File: config.mk
export PLATFORM = asap7
export DESIGN_NAME = sap1_controller_flat
export DESIGN_NICKNAME = d
export VERILOG_FILES = /design/src/rtl/sap1_ctrl_if.sv /design/src/rtl/sap1_controller.sv /design/src/flat_wrapper.sv
export SDC_FILE = /design/constraint.sdc
export NUM_CORES = 1
export LEC_CHECK = 0
export ABC_AREA = 1
export BUFFER_PORTS_ARGS = -buffer_cell BUFx2_ASAP7_75t_R
export CAP_MARGIN = 10
export CORE_UTILIZATION = 44
export CORNER = WC
export CTS_CLUSTER_DIAMETER = 25
export DETAILED_ROUTE_END_ITERATION = 8
export GPL_TIMING_DRIVEN = 0
export PLACE_DENSITY = 0.74
export SYNTH_ARGS = -nofsm -noshare
export SYNTH_HDL_FRONTEND = slang
export SYNTH_SLANG_ARGS = --single-unit
File: constraint.sdc
# times in ps, capacitances in fF
create_clock -name clk -period 282 [get_ports clk]
set_input_delay 0 -clock clk [delete_from_list [all_inputs] [get_ports clk]]
set_output_delay 0 -clock clk [all_outputs]
set_load 1 [all_outputs]
File: src/rtl/sap1_ctrl_if.sv
// Control-bus interface between the SAP-1 controller and its datapath.
//   run, opcode      : datapath/host -> controller (start request, IR opcode)
//   cp..lo           : one-cycle control word, controller -> datapath
//   hlt, t_state     : machine-halted flag and one-hot phase
//   instr_done/count : retire pulse and retired-instruction counter
interface sap1_ctrl_if #(
  parameter int unsigned CNT_W = 8
);
  logic             run;
  logic [3:0]       opcode;
  logic             cp;
  logic             ep;
  logic             lm;
  logic             ce;
  logic             li;
  logic             ei;
  logic             la;
  logic             ea;
  logic             su;
  logic             eu;
  logic             lb;
  logic             lo;
  logic             hlt;
  logic [5:0]       t_state;
  logic             instr_done;
  logic [CNT_W-1:0] instr_count;

  modport master (
    input  run, opcode,
    output cp, ep, lm, ce, li, ei, la, ea, su, eu, lb, lo,
    output hlt, t_state, instr_done, instr_count
  );

  modport slave (
    output run, opcode,
    input  cp, ep, lm, ce, li, ei, la, ea, su, eu, lb, lo,
    input  hlt, t_state, instr_done, instr_count
  );
endinterface

File: src/rtl/sap1_controller.sv
// SAP-1 controller-sequencer: six-phase fetch/execute ring with opcode decode,
// retired-instruction counter and HLT hold.
//   clk  : clock, rising edge
//   rst  : synchronous active-high reset
//   bus  : sap1_ctrl_if.master (run/opcode in, control word and status out)
// The control word is a combinational decode of the registered state, with
// the opcode qualifying T4..T6; instr_count is registered.
module sap1_controller #(
  parameter logic [3:0]  OP_LDA = 4'h0,
  parameter logic [3:0]  OP_ADD = 4'h1,
  parameter logic [3:0]  OP_SUB = 4'h2,
  parameter logic [3:0]  OP_OUT = 4'hE,
  parameter logic [3:0]  OP_HLT = 4'hF,
  parameter int unsigned CNT_W  = 8
) (
  input logic         clk,
  input logic         rst,
  sap1_ctrl_if.master bus
);

  typedef enum logic [2:0] {
    S_IDLE, S_T1, S_T2, S_T3, S_T4, S_T5, S_T6, S_HALT
  } state_t;

  state_t           state;
  state_t           state_nxt;
  logic [CNT_W-1:0] count;

  logic cp, ep, lm, ce, li, ei, la, ea, su, eu, lb, lo, hlt, done;
  logic [5:0] t_state;

  // State register and retired-instruction counter (wraps silently)
  always_ff @(posedge clk) begin
    if (rst) begin
      state <= S_IDLE;
      count <= '0;
    end else begin
      state <= state_nxt;
      if (state == S_T6) count <= count + CNT_W'(1);
    end
  end

  // Next-state and control-word decode
  always_comb begin
    state_nxt = state;
    cp = 1'b0; ep = 1'b0; lm = 1'b0; ce = 1'b0; li = 1'b0; ei = 1'b0;
    la = 1'b0; ea = 1'b0; su = 1'b0; eu = 1'b0; lb = 1'b0; lo = 1'b0;
    hlt     = 1'b0;
    done    = 1'b0;
    t_state = 6'b000000;
    case (state)
      S_IDLE: if (bus.run) state_nxt = S_T1;
      S_T1: begin
        t_state = 6'b000001; state_nxt = S_T2;
        ep = 1'b1; lm = 1'b1;
      end
      S_T2: begin
        t_state = 6'b000010; state_nxt = S_T3;
        cp = 1'b1;
      end
      S_T3: begin
        t_state = 6'b000100; state_nxt = S_T4;
        ce = 1'b1; li = 1'b1;
      end
      S_T4: begin
        t_state = 6'b001000; state_nxt = S_T5;
        if (bus.opcode == OP_HLT) begin
          state_nxt = S_HALT;
        end else if (bus.opcode == OP_LDA || bus.opcode == OP_ADD ||
                     bus.opcode == OP_SUB) begin
          ei = 1'b1; lm = 1'b1;
        end else if (bus.opcode == OP_OUT) begin
          ea = 1'b1; lo = 1'b1;
        end
      end
      S_T5: begin
        t_state = 6'b010000; state_nxt = S_T6;
        if (bus.opcode == OP_LDA) begin
          ce = 1'b1; la = 1'b1;
        end else if (bus.opcode == OP_ADD || bus.opcode == OP_SUB) begin
          ce = 1'b1; lb = 1'b1;
        end
      end
      S_T6: begin
        t_state = 6'b100000; state_nxt = S_T1;
        done = 1'b1;
        if (bus.opcode == OP_ADD || bus.opcode == OP_SUB) begin
          eu = 1'b1; la = 1'b1;
          su = (bus.opcode == OP_SUB);
        end
      end
      S_HALT: hlt = 1'b1;
      default: state_nxt = S_IDLE;
    endcase
  end

  assign bus.cp = cp;
  assign bus.ep = ep;
  assign bus.lm = lm;
  assign bus.ce = ce;
  assign bus.li = li;
  assign bus.ei = ei;
  assign bus.la = la;
  assign bus.ea = ea;
  assign bus.su = su;
  assign bus.eu = eu;
  assign bus.lb = lb;
  assign bus.lo = lo;
  assign bus.hlt         = hlt;
  assign bus.t_state     = t_state;
  assign bus.instr_done  = done;
  assign bus.instr_count = count;

endmodule

File: src/flat_wrapper.sv
// flat-port wrapper written by rule: the top's interface ports become plain ports
module sap1_controller_flat 
#(
  parameter logic [3:0]  OP_LDA = 4'h0,
  parameter logic [3:0]  OP_ADD = 4'h1,
  parameter logic [3:0]  OP_SUB = 4'h2,
  parameter logic [3:0]  OP_OUT = 4'hE,
  parameter logic [3:0]  OP_HLT = 4'hF,
  parameter int unsigned CNT_W  = 8
)
  (clk, rst, bus_run, bus_opcode, bus_cp, bus_ep, bus_lm, bus_ce, bus_li, bus_ei, bus_la, bus_ea, bus_su, bus_eu, bus_lb, bus_lo, bus_hlt, bus_t_state, bus_instr_done, bus_instr_count);
  sap1_ctrl_if #(.CNT_W(CNT_W)) bus_i ();
  input logic clk;
  input logic rst;
  input wire logic [$bits(bus_i.run)-1:0] bus_run;
  input wire logic [$bits(bus_i.opcode)-1:0] bus_opcode;
  output wire logic [$bits(bus_i.cp)-1:0] bus_cp;
  output wire logic [$bits(bus_i.ep)-1:0] bus_ep;
  output wire logic [$bits(bus_i.lm)-1:0] bus_lm;
  output wire logic [$bits(bus_i.ce)-1:0] bus_ce;
  output wire logic [$bits(bus_i.li)-1:0] bus_li;
  output wire logic [$bits(bus_i.ei)-1:0] bus_ei;
  output wire logic [$bits(bus_i.la)-1:0] bus_la;
  output wire logic [$bits(bus_i.ea)-1:0] bus_ea;
  output wire logic [$bits(bus_i.su)-1:0] bus_su;
  output wire logic [$bits(bus_i.eu)-1:0] bus_eu;
  output wire logic [$bits(bus_i.lb)-1:0] bus_lb;
  output wire logic [$bits(bus_i.lo)-1:0] bus_lo;
  output wire logic [$bits(bus_i.hlt)-1:0] bus_hlt;
  output wire logic [$bits(bus_i.t_state)-1:0] bus_t_state;
  output wire logic [$bits(bus_i.instr_done)-1:0] bus_instr_done;
  output wire logic [$bits(bus_i.instr_count)-1:0] bus_instr_count;
  assign bus_i.run = bus_run;
  assign bus_i.opcode = bus_opcode;
  assign bus_cp = bus_i.cp;
  assign bus_ep = bus_i.ep;
  assign bus_lm = bus_i.lm;
  assign bus_ce = bus_i.ce;
  assign bus_li = bus_i.li;
  assign bus_ei = bus_i.ei;
  assign bus_la = bus_i.la;
  assign bus_ea = bus_i.ea;
  assign bus_su = bus_i.su;
  assign bus_eu = bus_i.eu;
  assign bus_lb = bus_i.lb;
  assign bus_lo = bus_i.lo;
  assign bus_hlt = bus_i.hlt;
  assign bus_t_state = bus_i.t_state;
  assign bus_instr_done = bus_i.instr_done;
  assign bus_instr_count = bus_i.instr_count;
  sap1_controller #(.OP_LDA(OP_LDA), .OP_ADD(OP_ADD), .OP_SUB(OP_SUB), .OP_OUT(OP_OUT), .OP_HLT(OP_HLT), .CNT_W(CNT_W)) u_core (.clk(clk), .rst(rst), .bus(bus_i));
endmodule
File: asap7_excerpts/config.mk
# Some lines of asap7/config.mk
# The design's config.mk overrides what is set with ?=.
export DONT_USE_CELLS          = *x1p*_ASAP7* *xp*_ASAP7*
export DONT_USE_CELLS          += SDF* ICG*
export PLACE_DENSITY ?= 0.60
export MIN_ROUTING_LAYER       ?= M2
export MIN_CLK_ROUTING_LAYER   ?= M4
export MAX_ROUTING_LAYER       ?= M7
File: asap7_excerpts/tech.lef
# Some lines of asap7/lef/asap7_tech_1x_201209.lef
LAYER M1
  TYPE ROUTING ;
  DIRECTION VERTICAL ;
  PITCH 0.036 ;
  WIDTH 0.018 ;
END M1
LAYER M2
  TYPE ROUTING ;
  DIRECTION HORIZONTAL ;
  WIDTH 0.018 ;
  PITCH 0.045 0.036 ;
END M2
LAYER M3
  TYPE ROUTING ;
  DIRECTION VERTICAL ;
  PITCH 0.036 ;
  WIDTH 0.018 ;
END M3
LAYER M4
  TYPE ROUTING ;
  DIRECTION HORIZONTAL ;
  PITCH 0.048 ;
  WIDTH 0.024 ;
END M4
LAYER M5
  TYPE ROUTING ;
  DIRECTION VERTICAL ;
  PITCH 0.048 ;
  WIDTH 0.024 ;
END M5
LAYER M6
  TYPE ROUTING ;
  DIRECTION HORIZONTAL ;
  PITCH 0.064 ;
  WIDTH 0.032 ;
END M6
LAYER M7
  TYPE ROUTING ;
  DIRECTION VERTICAL ;
  PITCH 0.064 ;
  WIDTH 0.032 ;
  TYPE ROUTING ;
  DIRECTION VERTICAL ;
END M7
# Some lines of asap7/lef/asap7sc7p5t_28_R_1x_220121a.lef
SITE asap7sc7p5t
  CLASS CORE ;
  SIZE 0.054 BY 0.270 ;
END asap7sc7p5t
File: asap7_excerpts/setRC.tcl
# Some lines of asap7/setRC.tcl
# Resistance in kohm and capacitance in fF, per um of wire. Final timing uses extracted values instead.
set_layer_rc -layer M2 -resistance 4.62311E-02 -capacitance 1.84542E-01
set_layer_rc -layer M3 -resistance 3.63251E-02 -capacitance 1.53955E-01
set_layer_rc -layer M4 -resistance 2.03083E-02 -capacitance 1.89434E-01
set_layer_rc -layer M5 -resistance 1.93005E-02 -capacitance 1.71593E-01
set_layer_rc -layer M6 -resistance 1.18619E-02 -capacitance 1.76146E-01
set_layer_rc -layer M7 -resistance 1.25311E-02 -capacitance 1.47030E-01
set_wire_rc -signal -resistance 3.23151E-02 -capacitance 1.73323E-01
set_wire_rc -clock -resistance 5.13971E-02 -capacitance 1.44549E-01
File: asap7_excerpts/cells.lib
/* An excerpt, not the whole library; the values are those that the flow read. It holds, for a
   selection of cell families, the type with the most total area after synthesis of run 1. It also
   covers part of the worst setup path after layout of run 1. Delay tables are given for some arcs
   of that path. The other tables are samples, cut to their first index points. All files have the
   units and conditions of the first. Everything else is left out. */
/* asap7/lib/NLDM/asap7sc7p5t_AO_RVT_SS_nldm_211120.lib.gz */
library (asap7sc7p5t_AO_RVT_SS_nldm_211120) {
  delay_model : table_lookup;
  capacitive_load_unit (1,ff);
  leakage_power_unit : "1pW";
  time_unit : "1ps";
  voltage_unit : "1V";
  input_threshold_pct_fall : 50;
  input_threshold_pct_rise : 50;
  nom_temperature : 100;
  nom_voltage : 0.63;
  output_threshold_pct_fall : 50;
  output_threshold_pct_rise : 50;
  slew_lower_threshold_pct_fall : 10;
  slew_lower_threshold_pct_rise : 10;
  slew_upper_threshold_pct_fall : 90;
  slew_upper_threshold_pct_rise : 90;
  operating_conditions (PVT_0P63V_100C) {
    process : 1;
    temperature : 100;
    voltage : 0.63;
  }
  cell (AOI21x1_ASAP7_75t_R) {
    area : 0.11664;
    leakage_power () {
      value : 1808.77;
    }
    pin (Y) {
      direction : output;
      function : "(!A1 * !B) + (!A2 * !B)";
    }
    pin (A1) {
      direction : input;
      capacitance : 1.02945;
    }
    pin (A2) {
      direction : input;
      capacitance : 0.885352;
    }
    pin (B) {
      direction : input;
      capacitance : 1.06635;
    }
  }
}
/* asap7/lib/NLDM/asap7sc7p5t_INVBUF_RVT_SS_nldm_220122.lib.gz */
library (asap7sc7p5t_INVBUF_RVT_SS_nldm_211120) {
  lu_table_template (delay_template_7x7_x1) {
    variable_1 : input_net_transition;
    variable_2 : total_output_net_capacitance;
  }
  cell (INVx2_ASAP7_75t_R) {
    area : 0.05832;
    pin (Y) {
      direction : output;
      function : "!A";
      timing () {
        related_pin : "A";
        timing_sense : negative_unate;
        timing_type : combinational;
        cell_rise (delay_template_7x7_x1) {
          index_1 ("5, 10, 20, 40, 80, 160, 320");
          index_2 ("1.44, 2.88, 5.76, 11.52, 23.04, 46.08, 92.16");
          values ( \
            "9.24584, 13.9292, 23.2217, 41.7422, 78.5059, 152.194, 299.513", \
            "10.9434, 15.7006, 24.985, 43.476, 80.2601, 153.899, 301.223", \
            "14.43, 19.3887, 28.6687, 47.0249, 83.9176, 157.628, 304.745", \
            "19.1038, 26.0429, 36.1645, 54.5015, 91.3986, 164.954, 312.827", \
            "25.2373, 34.8508, 49.1032, 69.9361, 106.631, 179.957, 326.987", \
            "33.0349, 46.119, 65.9546, 95.3076, 137.415, 210.504, 357.275", \
            "42.7588, 60.8245, 88.3944, 128.872, 187.182, 271.311, 419" \
          );
        }
      }
    }
    pin (A) {
      direction : input;
      capacitance : 1.10936;
    }
  }
}
/* asap7/lib/NLDM/asap7sc7p5t_SEQ_RVT_SS_nldm_220123.lib */
library (asap7sc7p5t_SEQ_RVT_SS_nldm_220123) {
  power_lut_template (passive_power_template_7x1) {
    variable_1 : input_transition_time;
  }
  cell (DFFHQNx1_ASAP7_75t_R) {
    area : 0.2916;
    leakage_power () {
      value : 3148.24;
    }
    pin (QN) {
      direction : output;
      function : "IQN";
    }
    pin (CLK) {
      direction : input;
      capacitance : 0.446638;
      internal_power () {
        when : "(!D * !QN)";
        fall_power (passive_power_template_7x1) {
          index_1 ("5, 10");
          values ( \
            "0.451302, 0.449199" \
          );
        }
      }
    }
    pin (D) {
      direction : input;
      capacitance : 0.524726;
    }
    ff (IQN,IQNN) {
      clocked_on : "CLK";
      next_state : "!D";
    }
  }
}
/* asap7/lib/NLDM/asap7sc7p5t_SIMPLE_RVT_SS_nldm_211120.lib.gz */
library (asap7sc7p5t_SIMPLE_RVT_SS_nldm_211120) {
  lu_table_template (delay_template_7x7_x1) {
    variable_1 : input_net_transition;
    variable_2 : total_output_net_capacitance;
  }
  cell (AND4x1_ASAP7_75t_R) {
    area : 0.10206;
    pin (Y) {
      direction : output;
      function : "(A * B * C * D)";
      timing () {
        related_pin : "A";
        timing_sense : positive_unate;
        timing_type : combinational;
        cell_rise (delay_template_7x7_x1) {
          index_1 ("5, 10, 20, 40, 80, 160, 320");
          index_2 ("0.72, 1.44, 2.88, 5.76, 11.52, 23.04, 46.08");
          values ( \
            "39.1827, 45.6972, 56.7521, 76.3019, 113.617, 187.394, 334.621", \
            "40.2212, 46.7125, 57.6849, 77.281, 114.573, 188.429, 335.688", \
            "42.5681, 49.0651, 60.0527, 79.6205, 116.932, 190.724, 337.971", \
            "48.3751, 54.798, 65.6762, 85.3369, 122.654, 196.459, 343.713", \
            "58.105, 64.7437, 75.8849, 95.6346, 132.991, 206.779, 354.038", \
            "72.2912, 79.0489, 90.3428, 110.187, 148.354, 222.129, 369.276", \
            "93.3918, 100.515, 112.185, 132.275, 170.08, 244.746, 392.449" \
          );
        }
      }
    }
    pin (A) {
      direction : input;
      capacitance : 0.553061;
    }
    pin (B) {
      direction : input;
      capacitance : 0.510941;
    }
    pin (C) {
      direction : input;
      capacitance : 0.507309;
    }
    pin (D) {
      direction : input;
      capacitance : 0.526481;
    }
  }
  cell (NOR2x1_ASAP7_75t_R) {
    area : 0.08748;
    leakage_power () {
      value : 1352.53;
    }
    pin (Y) {
      direction : output;
      function : "(!A * !B)";
    }
    pin (A) {
      direction : input;
      capacitance : 0.940205;
    }
    pin (B) {
      direction : input;
      capacitance : 0.955654;
    }
  }
}
# After elaboration in Yosys (flattened, before gate mapping)

Index checks and enable logic that the tools add are counted.

Bits in registers: 11
Bits of input ports: 7
Output and inout port bits: 28
Logic and storage cells: 49

$add $sub $neg: 1
Equal/unequal tests: 12
Mux-type cells: 27
Reductions and logical operators: 7

Operator list:

| kind                | number |
|---|---|
| $pmux 6 s6          | 1 |
| $pmux 3 s7          | 1 |
| $mux 1              | 20 |
| $eq 3x3->1 const B  | 4 |
| $add 8x1->8 const B | 1 |
| $eq 4x4->1 const B  | 2 |
| $reduce_bool 7->1   | 1 |
| $eq 3x2->1 const B  | 2 |
| $pmux 1 s2          | 3 |
| $eq 4x1->1 const B  | 1 |
| $eq 4x2->1 const B  | 1 |
| $logic_not 4->1     | 1 |
| $eq 3x1->1 const B  | 1 |
| $logic_not 3->1     | 1 |
| $logic_or 1x1->1    | 3 |
| $mux 3              | 1 |
| $mux 2              | 1 |
| $ne 2x2->1 const B  | 1 |
| $reduce_and 2->1    | 1 |

# Logic depth before layout (Yosys ltp)

Gate-level depths: netlist of run 1.

Word-level depth: 6
Depth in mapped cells: 5
Mapped depth without buffers: 5

# Least setup slack after synthesis of run 1

Ideal clock, no wire load.

Path type: register to register
Start: register u_core.state[2]
End: register u_core.count[7], in the netlist u_core.bus.instr_count[7]
Library setup time: 30.0 ps
Data arrival time: 292.2 ps
Required time: 252.0 ps
Slack: -40.2 ps
Stages on the path, launching flop included: 6
Path buffers: 0
Clock period less this slack: 322.2 ps
Cell sequence: DFFHQNx1 > NOR2x2 > NAND2x2 > NOR3x1 > AND2x2 > NOR2x2

Cells in the longest elaborated chain, start to end: 1

RTL lines:

| item                   | RTL line              | text |
|---|---|---|
| from (decl)            | sap1_controller.sv:25 | `state_t state;` |
| from (signal assigned) | sap1_controller.sv:38 | `state <= state_nxt;` |
| $eq 3x3->1             | sap1_controller.sv:39 | `if (state == S_T6) count <= count + CNT_W'(1);` |
| to (signal assigned)   | sap1_controller.sv:39 |  |
| to (decl)              | sap1_controller.sv:27 | `logic [CNT_W-1:0] count;` |

No other way between the ends.
A chain may end at the register's enable or synchronous reset.

# Worst setup path after layout of run 1

Start: register u_core.state[2]
End: output bus_lo

Cells in the longest elaborated chain, start to end: 2

RTL lines:

| item       | RTL line              | text |
|---|---|---|
| $eq 3x3->1 | sap1_controller.sv:51 | `case (state)` |
| $mux 1     | sap1_controller.sv:51 |  |
| to (decl)  | flat_wrapper.sv:28    | `output wire logic [$bits(bus_i.lo)-1:0] bus_lo;` |

No other way between the ends.

# Cells and area after synthesis of run 1, for the excerpt's cell types

Cells by type:

| cell                          | number | total area (µm²) |
|---|---|---|
| DFFHQNx1                      | 11     | 3.208 |
| NOR2x1                        | 12     | 1.050 |
| AOI21x1                       | 7      | 0.816 |
| AND4x1                        | 2      | 0.204 |
| INVx2                         | 1      | 0.058 |
| types not in the excerpt (16) | 64     | 5.526 |
| total                         | 97     | 10.862 |

# Worst setup path after layout of run 1, arc by arc

Loads are pin plus wire capacitance. Wire resistance can move a delay away from a plain table lookup.

Path type: register to output
Launch clock arrival: 59.1 ps

Arcs:

| cell     | timing arc | edges        | input wire delay (ps) | input transition (ps) | load (fF) | arc delay (ps) |
|---|---|---|---|---|---|---|
| DFFHQNx1 | CLK -> QN  | rise -> fall | 0.0                   | 31.8                  | 2.10      | 92.6 |
| INVx2    | A -> Y     | fall -> rise | 0.2                   | 47.9                  | 1.28      | 19.5 |
| AND3x2   | A -> Y     | rise -> rise | 0.1                   | 22.5                  | 3.56      | 53.3 |
| AND4x1   | A -> Y     | rise -> rise | 0.2                   | 38.4                  | 1.12      | 51.5 |
| BUFx2    | A -> Y     | rise -> rise | 0.1                   | 28.4                  | 0.56      | 29.5 |
| BUFx2    | A -> Y     | rise -> rise | 0.0                   | 11.0                  | 1.19      | 25.7 |

Data arrival time: 332.0 ps
Required time: 282.0 ps
Slack: -50.0 ps

==> results of run 1 <==
-- cells in the mapped netlist --
| cell type | count |
|---|---|
| AND2x2 | 4 |
| AND2x4 | 1 |
| AND3x1 | 6 |
| AND4x1 | 2 |
| AO21x1 | 7 |
| AOI21x1 | 7 |
| BUFx2 | 7 |
| BUFx3 | 1 |
| DFFHQNx1 | 11 |
| INVx1 | 15 |
| INVx2 | 1 |
| NAND2x1 | 8 |
| NAND2x2 | 2 |
| NOR2x1 | 12 |
| NOR2x2 | 4 |
| NOR3x1 | 1 |
| OA211x2 | 1 |
| OA21x2 | 2 |
| OAI21x1 | 3 |
| OAI22x1 | 1 |
| OR2x2 | 1 |
-- per-layer routing --
layer  GRT usage [%]  share of wire, %  wire length (um)
M7                 0                 0                 0
M4              1.02               4.3                11
M3              12.2                52               131
M2              12.7                38                97
M5              3.65               4.7                12
M6                 0                 0                 0
-- cells by family (layout without fill, tap and decap cells) --
logic type | Yosys count | count (layout)
buffers and inverters | 24 | 80
AOI/OAI and AO/OA | 21 | 21
and+or+nand+nor | 41 | 41
DFF | 11 | 11
-- how the worst max path moves through the flow --
stage	cells past startpoint	end
after CTS	5	bus_lo
final	5	bus_lo
after floorplan	5	u_core.bus.instr_count[7]
after detailed placement	5	u_core.bus.instr_count[7]
after global routing	5	bus_lo
after global placement	5	u_core.bus.instr_count[7]
-- report_power, final --
group	switching, mW	total, mW	internal (mW)
sequential	0.00127	0.0396	0.0383
clock	0.0120	0.0232	0.0112
combinational	0.0165	0.0363	0.0195
total	0.0298	0.0991	0.0690
-- metrics by stage --
step / instances / total power, mW
floorplan: 97 / 0.0574
detailed placement: 166 / 0.0639
CTS: 184 / 0.0958
global placement: 166 / 0.0638
global route: 189 / 0.102
finish: 189 / 0.0991
-- registers in the layout (all words and copies together), names as in the netlist --
signal	cells
u_core.bus.instr_count	8
u_core.state	3
-- layout make-up --
class	count	area [um2]
repair buffers	54	5.15
multi-input cells	62	6.65
well taps	36	1.05
flip-flops and latches	11	3.21
clock buffers	4	0.292
fillers	120	6.14
inverters	16	0.787
plain buffers	6	0.612
-- worst register-to-register path, delay by kind of cell, from the launching register on --
kind	cells	stage delay [ps]
AND/OR/NAND/NOR	4	121
buffers and inverters	3	97
flip-flops	1	92
-- repair_timing --
action	CTS	global route
endpoints found under the hold margin	5	0
hold buffers	3	0
setup endpoints to repair	30	30
resized for setup	47	8
pin swaps	14	6
setup buffers	12	6
==> out/metrics.cfg, run 1 <==
[status]
status=finished, violations left
violations=setup timing

[critical_path]
crit_path_end_kind=output port
r2r_setup_slack_ps=-47
rr_endpoint=u_core.bus.instr_count[0]
required_ps=282
crit_buf_inv=3
crit_start=u_core.state[2]
criticalPathCategory=flop to output port
cpLargestDelayFamily=simple AND/OR/NAND/NOR gates
crit_chain=INVx2 > AND3x2 > AND4x1 > BUFx2 > BUFx2
r2r-start=u_core.state[2]
critPathMaxStageDelay_ps=93
r2r_cells=7
worstPathArrival_ps=332
crit_top_cell=BUFx2
crit_path_max_fanout=5
slowest_stage=DFFHQNx1
worstSetupStartpointType=flop

[cells_and_area]
layout_commonest_cell=BUFx2
antenna_cells=0
utilization_pct=74.3
area_growth_pct=63.4
final_cell_mix=BUFx2 (29), BUFx3 (20), BUFx6f (15)
drive_gt1_share_pct=56.9
postLayoutCellArea_um2=17.7
final_nets=161

[synthesis]
yosys-top-cells-area=DFFHQNx1 (30%), NOR2x1 (9.7%), AOI21x1 (7.5%), NAND2x1 (6.4%), INVx1 (6.0%)
yosysTopAreaCell=DFFHQNx1
synth-xor-area-share_pct=0
synth_cells=97
synth_top_cell_area_share_pct=29.5
ys_seq_area_share_pct=29.5
synth_compound_area_share_pct=20.7
synth_comb_area_leader=simple AND/OR/NAND/NOR gates
yosys.area_share.simple_pct=37.7
ys_ff_latch=11
synth.avg_cell_area_um2=0.112
yosys_warnings=1
synth_cell_types=21
syn_nets=104
yosys.area_share.adder_pct=0
syn_area_um2=10.9

[timing]
timing.hold.ws_ps=3.36
finalSetupViolCount=27
maxSlewViolCount=0
rsz0062_at_grt=true
worst_slack_ps=-50.0
slew_headroom_pct=75.8
worst_pin_slew_ps=77.3
final.setup.tns_ps=-850
timing.fmax_mhz=3010
skew_ps=3.64
min_period_ps=332
final-hold-violation-count=0
period_share_pct=118

[global_route]
grt-ovfl-total=0
grt_max_degree=7
grt_pass1_vias=957
grt_usage_pct=6.06
grt_pass1_wl_um=389

[pwr]
vdd_drop_max_mv=2.87
p_leak_nw=320
power_density_nw_per_um2=5580

[clock_tree]
numCtsBuffers=3
htreeDepth=1
clk_latency_ps=60
cts_tree=built
path_clk_slew_ps=32
cts.sink_count=11
clk_path_buf_depth=2
cts_root_buffer=BUFx2

[drt]
num_vias=992
postRouteAntennaNets=0
dr.pass1.iters=2
route.detailed.drc=0
routed_via_density=5.25
drt_iter0_drc=1
routed_wl_um=253
wl_per_cell_um=1.34

[floorplanning]
start_util_pct=45.5
dieArea_um2=48.6
io_pins=35
rows=18
core-area_um2=23.9
die_h_um=6.97
die_w_um=6.97

[min_path]
hp-start=bus_opcode[1]
hold_class=input pin to flop
holdPathStages=4
hold_path_end=u_core.state[1]

[placement]
place_area_um2=14.3
dp_hpwl_um=170
portBuffers=33
place_ws_ps=-56.9
gp_congestion=0.468

[job]
max_cap_violations=0

Note: power is estimated with default switching activity, not from simulation.
==> run 2: changes to the inputs <==
--- a/config.mk
+++ b/config.mk
@@ -8,12 +8,14 @@
 export ABC_AREA = 1
 export BUFFER_PORTS_ARGS = -buffer_cell BUFx2_ASAP7_75t_R
 export CAP_MARGIN = 10
-export CORE_UTILIZATION = 44
+export CELL_PAD_IN_SITES_DETAIL_PLACEMENT = 1
+export CELL_PAD_IN_SITES_GLOBAL_PLACEMENT = 1
+export CORE_UTILIZATION = 32
 export CORNER = WC
 export CTS_CLUSTER_DIAMETER = 25
 export DETAILED_ROUTE_END_ITERATION = 8
 export GPL_TIMING_DRIVEN = 0
-export PLACE_DENSITY = 0.74
+export PLACE_DENSITY = 0.73
 export SYNTH_ARGS = -nofsm -noshare
 export SYNTH_HDL_FRONTEND = slang
 export SYNTH_SLANG_ARGS = --single-unit
==> run 2 against run 1 <==
The run still ends with setup timing unresolved. Register-to-register slack improved by 2 ps. Clock skew about the same. Cell count grew 3.2%. First-iteration DRC count rose to 9.0 times the previous value. Flip-flop and latch count is the same. Die area grew 26%. Total power shrank 0.64%. Maximum frequency fell by 1.0%. Setup slack worse by 3.4 ps. Combinational power is 3% lower. Count of clock-buffer cells in the layout unchanged. Via count down 1.0%. Critical path type unchanged.
==> out/metrics.cfg, run 2 (synthesized netlist as in run 1, its figures left out) <==
[critical_path]
crit_chain=BUFx3 > NOR2x2 > AND2x4 > AND3x1 > BUFx3
slowest_stage=DFFHQNx1
r2r_cells=6
crit_path_end_kind=output port
r2r-start=u_core.state[1]
worstSetupStartpointType=flop
worstPathArrival_ps=335
required_ps=282
crit_start=u_core.state[1]
crit_path_max_fanout=7
crit_top_cell=BUFx3
critPathMaxStageDelay_ps=101
criticalPathCategory=flop to output port

[drt]
dr.pass1.iters=2
wl_per_cell_um=1.42
drt-m2-wl_um=102
routed_via_density=5.04
dr_wl_m4_um=18
route.detailed.drc=0
postRouteAntennaNets=0
drt_iter0_drc=9
num_vias=982
routed_wl_um=276
routed-wl-m3_um=139

[timing]
maxSlewViolCount=0
finalSetupViolCount=27
worst_slack_ps=-53.4
min_period_ps=335
timing.fmax_mhz=2980
skew_ps=3.59
final-hold-violation-count=0
period_share_pct=119
rsz0062_at_grt=true
timing.hold.ws_ps=5.08
worst_pin_slew_ps=79.1
slew_headroom_pct=75.3

[floorplanning]
rows=21
core-area_um2=32.8
start_util_pct=33.2
die_w_um=7.83
die_h_um=7.83
io_pins=35
dieArea_um2=61.2

[global_route]
grt_pass1_wl_um=422
grt_usage_pct=5.47
grt_max_degree=8
grt-ovfl-total=0
grt_pass1_vias=1031

[cells_and_area]
nFillCells=262
final_cell_mix=BUFx2 (31), BUFx3 (22), INVx1 (12), NOR2x1 (12)
seqCellArea_um2=3.21
final_cells=195
area_growth_pct=64.8
drive_gt1_share_pct=58.2
antenna_cells=0
largest_reg_flops=8
final_nets=161
multiInputGateArea_um2=6.90
layout_commonest_cell=BUFx2

[min_path]
hp-start=bus_opcode[1]
holdPathStages=4
hold_class=input pin to flop

[status]
violations=setup timing
status=finished, violations left

[clock_tree]
clk_latency_ps=59
clk_path_buf_depth=2
htreeDepth=1
cts_tree=built
cts_root_buffer=BUFx2
cts.sink_count=11
numCtsBuffers=3
path_clk_slew_ps=33

[placement]
gp_congestion=0.466
portBuffers=33
place_ws_ps=-58.6
dp_hpwl_um=198
placedCellCount=172

[pwr]
p_seq_share_pct=40.3
clockPowerShare_pct=23.9
p_leak_nw=310
switchingPower_uw=30.0
p_total_uw=98.5
power_density_nw_per_um2=5500
netSwitchingFraction_pct=30.4
pwr-share-comb_pct=35.8
vdd_drop_max_mv=2.55
p_int_uw=68.2

[job]
max_cap_violations=0

run 2: changes by cell type in the layout (fill, tap and decap cells not counted):
cell / previous run / this run
BUFx3: 20 / 22
NAND2x1: 6 / 5
BUFx6f: 15 / 11
AND2x2: 3 / 2
AND2x4: 2 / 3
NOR3x2: 0 / 1
BUFx2: 29 / 31
NOR3x1: 1 / 0
NAND2x2: 4 / 5
run 2: timing repair:
| action | CTS | global route |
|---|---|---|
| hold endpoints to repair | 5 | 0 |
| setup buffers | 11 | 8 |
| hold buffers | 3 | 0 |
| endpoints found under the setup margin | 30 | 30 |
| pin swaps | 10 | 8 |
| resized for setup | 28 | 29 |
run 2: path summary, 6_finish.rpt:
path / endpoint / slack (ps)
max: bus_su / -53
min: u_core.state[1] / 5
max reg2reg: u_core.bus.instr_count[7] / -45
min reg2reg: u_core.bus.instr_count[1] / 86
run 2: worst max-delay path: cells and delay by family, from the launching register on:
family                 cells  cell delay (ps)
and+or+nand+nor            3              103
DFF                        1              101
buffers and inverters      2               71
run 2: area by class of cell:
type,count,share of cell area [%]
Buffer,6,3.42
Clock buffer,4,1.63
Inverter,16,4.40
Multi-Input combinational cell,62,38.5
Sequential cell,11,17.9
Tap cell,42,6.84
Timing Repair Buffer,54,27.3
run 2: power groups by stage:
stage          Combinational (mW)  Clock [mW]  Sequential (mW)
2_1_floorplan              0.0151           0           0.0422
3_3_place_gp               0.0216           0           0.0424
3_5_place_dp               0.0217           0           0.0425
4_1_cts                    0.0292      0.0234           0.0397
5_1_grt                    0.0371      0.0253           0.0398
6_report                   0.0353      0.0235           0.0397
run 2: per-layer routing:
metal / GRT usage [%] / vias up / part of all wire (%)
M1: - / 411 / -
M3: 11.3 / 46 / 50
M2: 10.6 / 501 / 37
M7: 0 / - / 0
M5: 2.38 / 0 / 5.8
M4: 2.50 / 24 / 6.5
M6: 0 / 0 / 0
run 2: metrics by stage:
stage	utilization, %	setup TNS, ps	area [um2]
detailed placement	44.2	-448	14.5
global placement	44.2	-416	14.5
floorplan	-	-164	10.9
finish	54.7	-891	17.9
CTS	50.1	-646	16.4
global route	54.7	-1252	17.9
==> run 3: changes to the inputs <==
--- a/config.mk
+++ b/config.mk
@@ -5,17 +5,16 @@
 export SDC_FILE = /design/constraint.sdc
 export NUM_CORES = 1
 export LEC_CHECK = 0
-export ABC_AREA = 1
 export BUFFER_PORTS_ARGS = -buffer_cell BUFx2_ASAP7_75t_R
 export CAP_MARGIN = 10
 export CELL_PAD_IN_SITES_DETAIL_PLACEMENT = 1
 export CELL_PAD_IN_SITES_GLOBAL_PLACEMENT = 1
-export CORE_UTILIZATION = 32
+export CORE_UTILIZATION = 31
 export CORNER = WC
 export CTS_CLUSTER_DIAMETER = 25
 export DETAILED_ROUTE_END_ITERATION = 8
 export GPL_TIMING_DRIVEN = 0
-export PLACE_DENSITY = 0.73
+export PLACE_DENSITY = 0.72
 export SYNTH_ARGS = -nofsm -noshare
 export SYNTH_HDL_FRONTEND = slang
 export SYNTH_SLANG_ARGS = --single-unit
==> run 3 against run 2 <==
The flow still finishes with violations (setup timing). First-iteration DRC count is 67% lower. Cell count is 2.1% higher. Sequential share of layout area is 1.5 points lower. Routed wire length is 4.7% higher. Clock power hardly changed. Non-clock buffer count is 10 higher.
==> out/metrics.cfg, run 3 <==
[critical_path]
worstSetupStartpointType=flop
criticalPathCategory=flop to output port
worstPathArrival_ps=355
r2r_setup_slack_ps=-72
r2r_cells=4
rr_endpoint=u_core.bus.instr_count[7]
crit_path_max_fanout=7
r2r-start=u_core.bus.instr_count[1]
required_ps=282
crit_path_end_kind=output port

[clock_tree]
clk_path_buf_depth=2
cts_tree=built
clk_latency_ps=59
cts_root_buffer=BUFx2
cts.sink_count=11
numCtsBuffers=3
htreeDepth=1
path_clk_slew_ps=32

[cells_and_area]
final_cells=199
largest_reg_flops=8
area_growth_pct=84.3
antenna_cells=0
multiInputGateArea_um2=6.59
seqCellArea_um2=3.21
final_cell_mix=BUFx2 (30), BUFx6f (23), BUFx3 (20)
final_nets=165
nFillCells=251
layout_commonest_cell=BUFx2
utilization_pct=59.6
drive_gt1_share_pct=66.2

[drt]
routed_via_density=5.22
num_vias=1038
routed_wl_um=289
drt_iter0_drc=3
postRouteAntennaNets=0
route.detailed.drc=0
dr.pass1.iters=2
wl_per_cell_um=1.45

[synthesis]
synthArstFlopShare_pct=0
synth_cell_types=23
synth.most_common_cell=INVx1
yosysTopAreaCell=DFFHQNx1
syn_area_um2=10.6
yosys_warnings=1
syn_nets=102
synth_top_cell_area_share_pct=30.3
synth_common_cells=INVx1 (17), DFFHQNx1 (11), AND3x1 (10)
yosys-top-cells-area=DFFHQNx1 (30%), AND3x1 (8.3%), XNOR2x2 (7.6%), INVx1 (7.0%), BUFx2 (5.5%)
synth.avg_cell_area_um2=0.112
ys_seq_area_share_pct=30.3
synth_cells=95
ys_ff_latch=11
ys.flop_type=DFFHQNx1

[floorplanning]
io_pins=35
start_util_pct=32.4
core-area_um2=32.8
die_h_um=7.85
dieArea_um2=61.6
die_w_um=7.85
rows=21

[placement]
portBuffers=34
place_ws_ps=-90.7
gp_congestion=0.508
dp_hpwl_um=194
placedCellCount=171

[timing]
timing.fmax_mhz=2820
min_period_ps=355
final-hold-violation-count=0
finalSetupViolCount=30
slew_headroom_pct=70.4
worst_pin_slew_ps=94.6
maxSlewViolCount=0
rsz0062_at_grt=true
period_share_pct=126
worst_slack_ps=-73.1
skew_ps=3.48

[global_route]
grt_pass1_wl_um=484
grt_pass1_vias=1139
grt_max_degree=11
grt-ovfl-total=0
grt_usage_pct=6.24

[min_path]
hp-start=bus_run
hold_class=input pin to flop
holdPathStages=3
hold_path_end=u_core.state[0]

[pwr]
vdd_drop_max_mv=3.43
p_leak_nw=380
power_density_nw_per_um2=5590

[status]
violations=setup timing
status=finished, violations left

[job]
max_cap_violations=0

==> run 3: how the worst max path moves through the flow <==
stage	from	end	cells after the start
finish	u_core.state[1]	bus_la	6
global route	u_core.state[1]	bus_la	6
CTS	u_core.bus.instr_count[2]	u_core.bus.instr_count[7]	4
detailed placement	u_core.bus.instr_count[1]	u_core.bus.instr_count[7]	4
global placement	u_core.state[0]	u_core.bus.instr_count[7]	5
floorplan	u_core.bus.instr_count[3]	u_core.bus.instr_count[7]	4
==> run 3: metrics by stage <==
step                hold WS (ps)  area [um2]  setup TNS (ps)  power (mW)
finish                      13.0        19.5           -1232       0.109
global route                8.98        19.5           -1564       0.113
CTS                        0.415        19.4           -1310       0.107
detailed placement          49.1        14.7            -501      0.0647
global placement            47.5        14.7            -474      0.0644
floorplan                   17.0        11.0            -288      0.0571
==> run 3: cell families after synthesis <==
| family | count (synthesis) | share of synthesized area [%] |
|---|---|---|
| AOI/OAI and AO/OA | 10 | 11.0 |
| buffers and inverters | 30 | 16.4 |
| and+or+nand+nor | 39 | 34.8 |
| DFF | 11 | 30.3 |
| xor gates and xnor gates | 5 | 7.57 |
==> run 3: cell type report <==
type	instances	area share [%]
plain buffers	10	6.19
multi-input cells	54	33.7
flip-flops and latches	11	16.4
well taps	42	6.27
repair buffers	60	31.0
inverters	18	4.93
clock buffers	4	1.49
==> run 3: repair_timing <==
item                                    CTS  global route
hold buffers                              1             1
resized for setup                        83             4
setup buffers                            24             1
endpoints found under the hold margin     1             1
endpoints found under the setup margin   27            30
pin swaps                                22            14
==> run 3: layer usage <==
metal	vias to the layer above	wire (um)	global-route usage [%]
M2	551	105	11.2
M1	430	-	-
M6	0	0	0
M7	-	0	0
M3	40	140	13.1
M5	0	18	3.31
M4	17	24	2.99
==> run 3: where the power goes <==
| group | switching (mW) | total (mW) | internal (mW) |
|---|---|---|---|
| logic | 0.0186 | 0.0468 | 0.0278 |
| registers | 0.000662 | 0.0389 | 0.0382 |
| clock network | 0.0123 | 0.0234 | 0.0112 |
| total | 0.0315 | 0.109 | 0.0772 |
==> run 3: critical path, stage by stage, from the launching register on <==
cell	delay, ps
DFFHQNx1	85
BUFx6f	41
INVx5	13
AND4x1	54
AND3x1	49
OR3x1	28
BUFx3	25
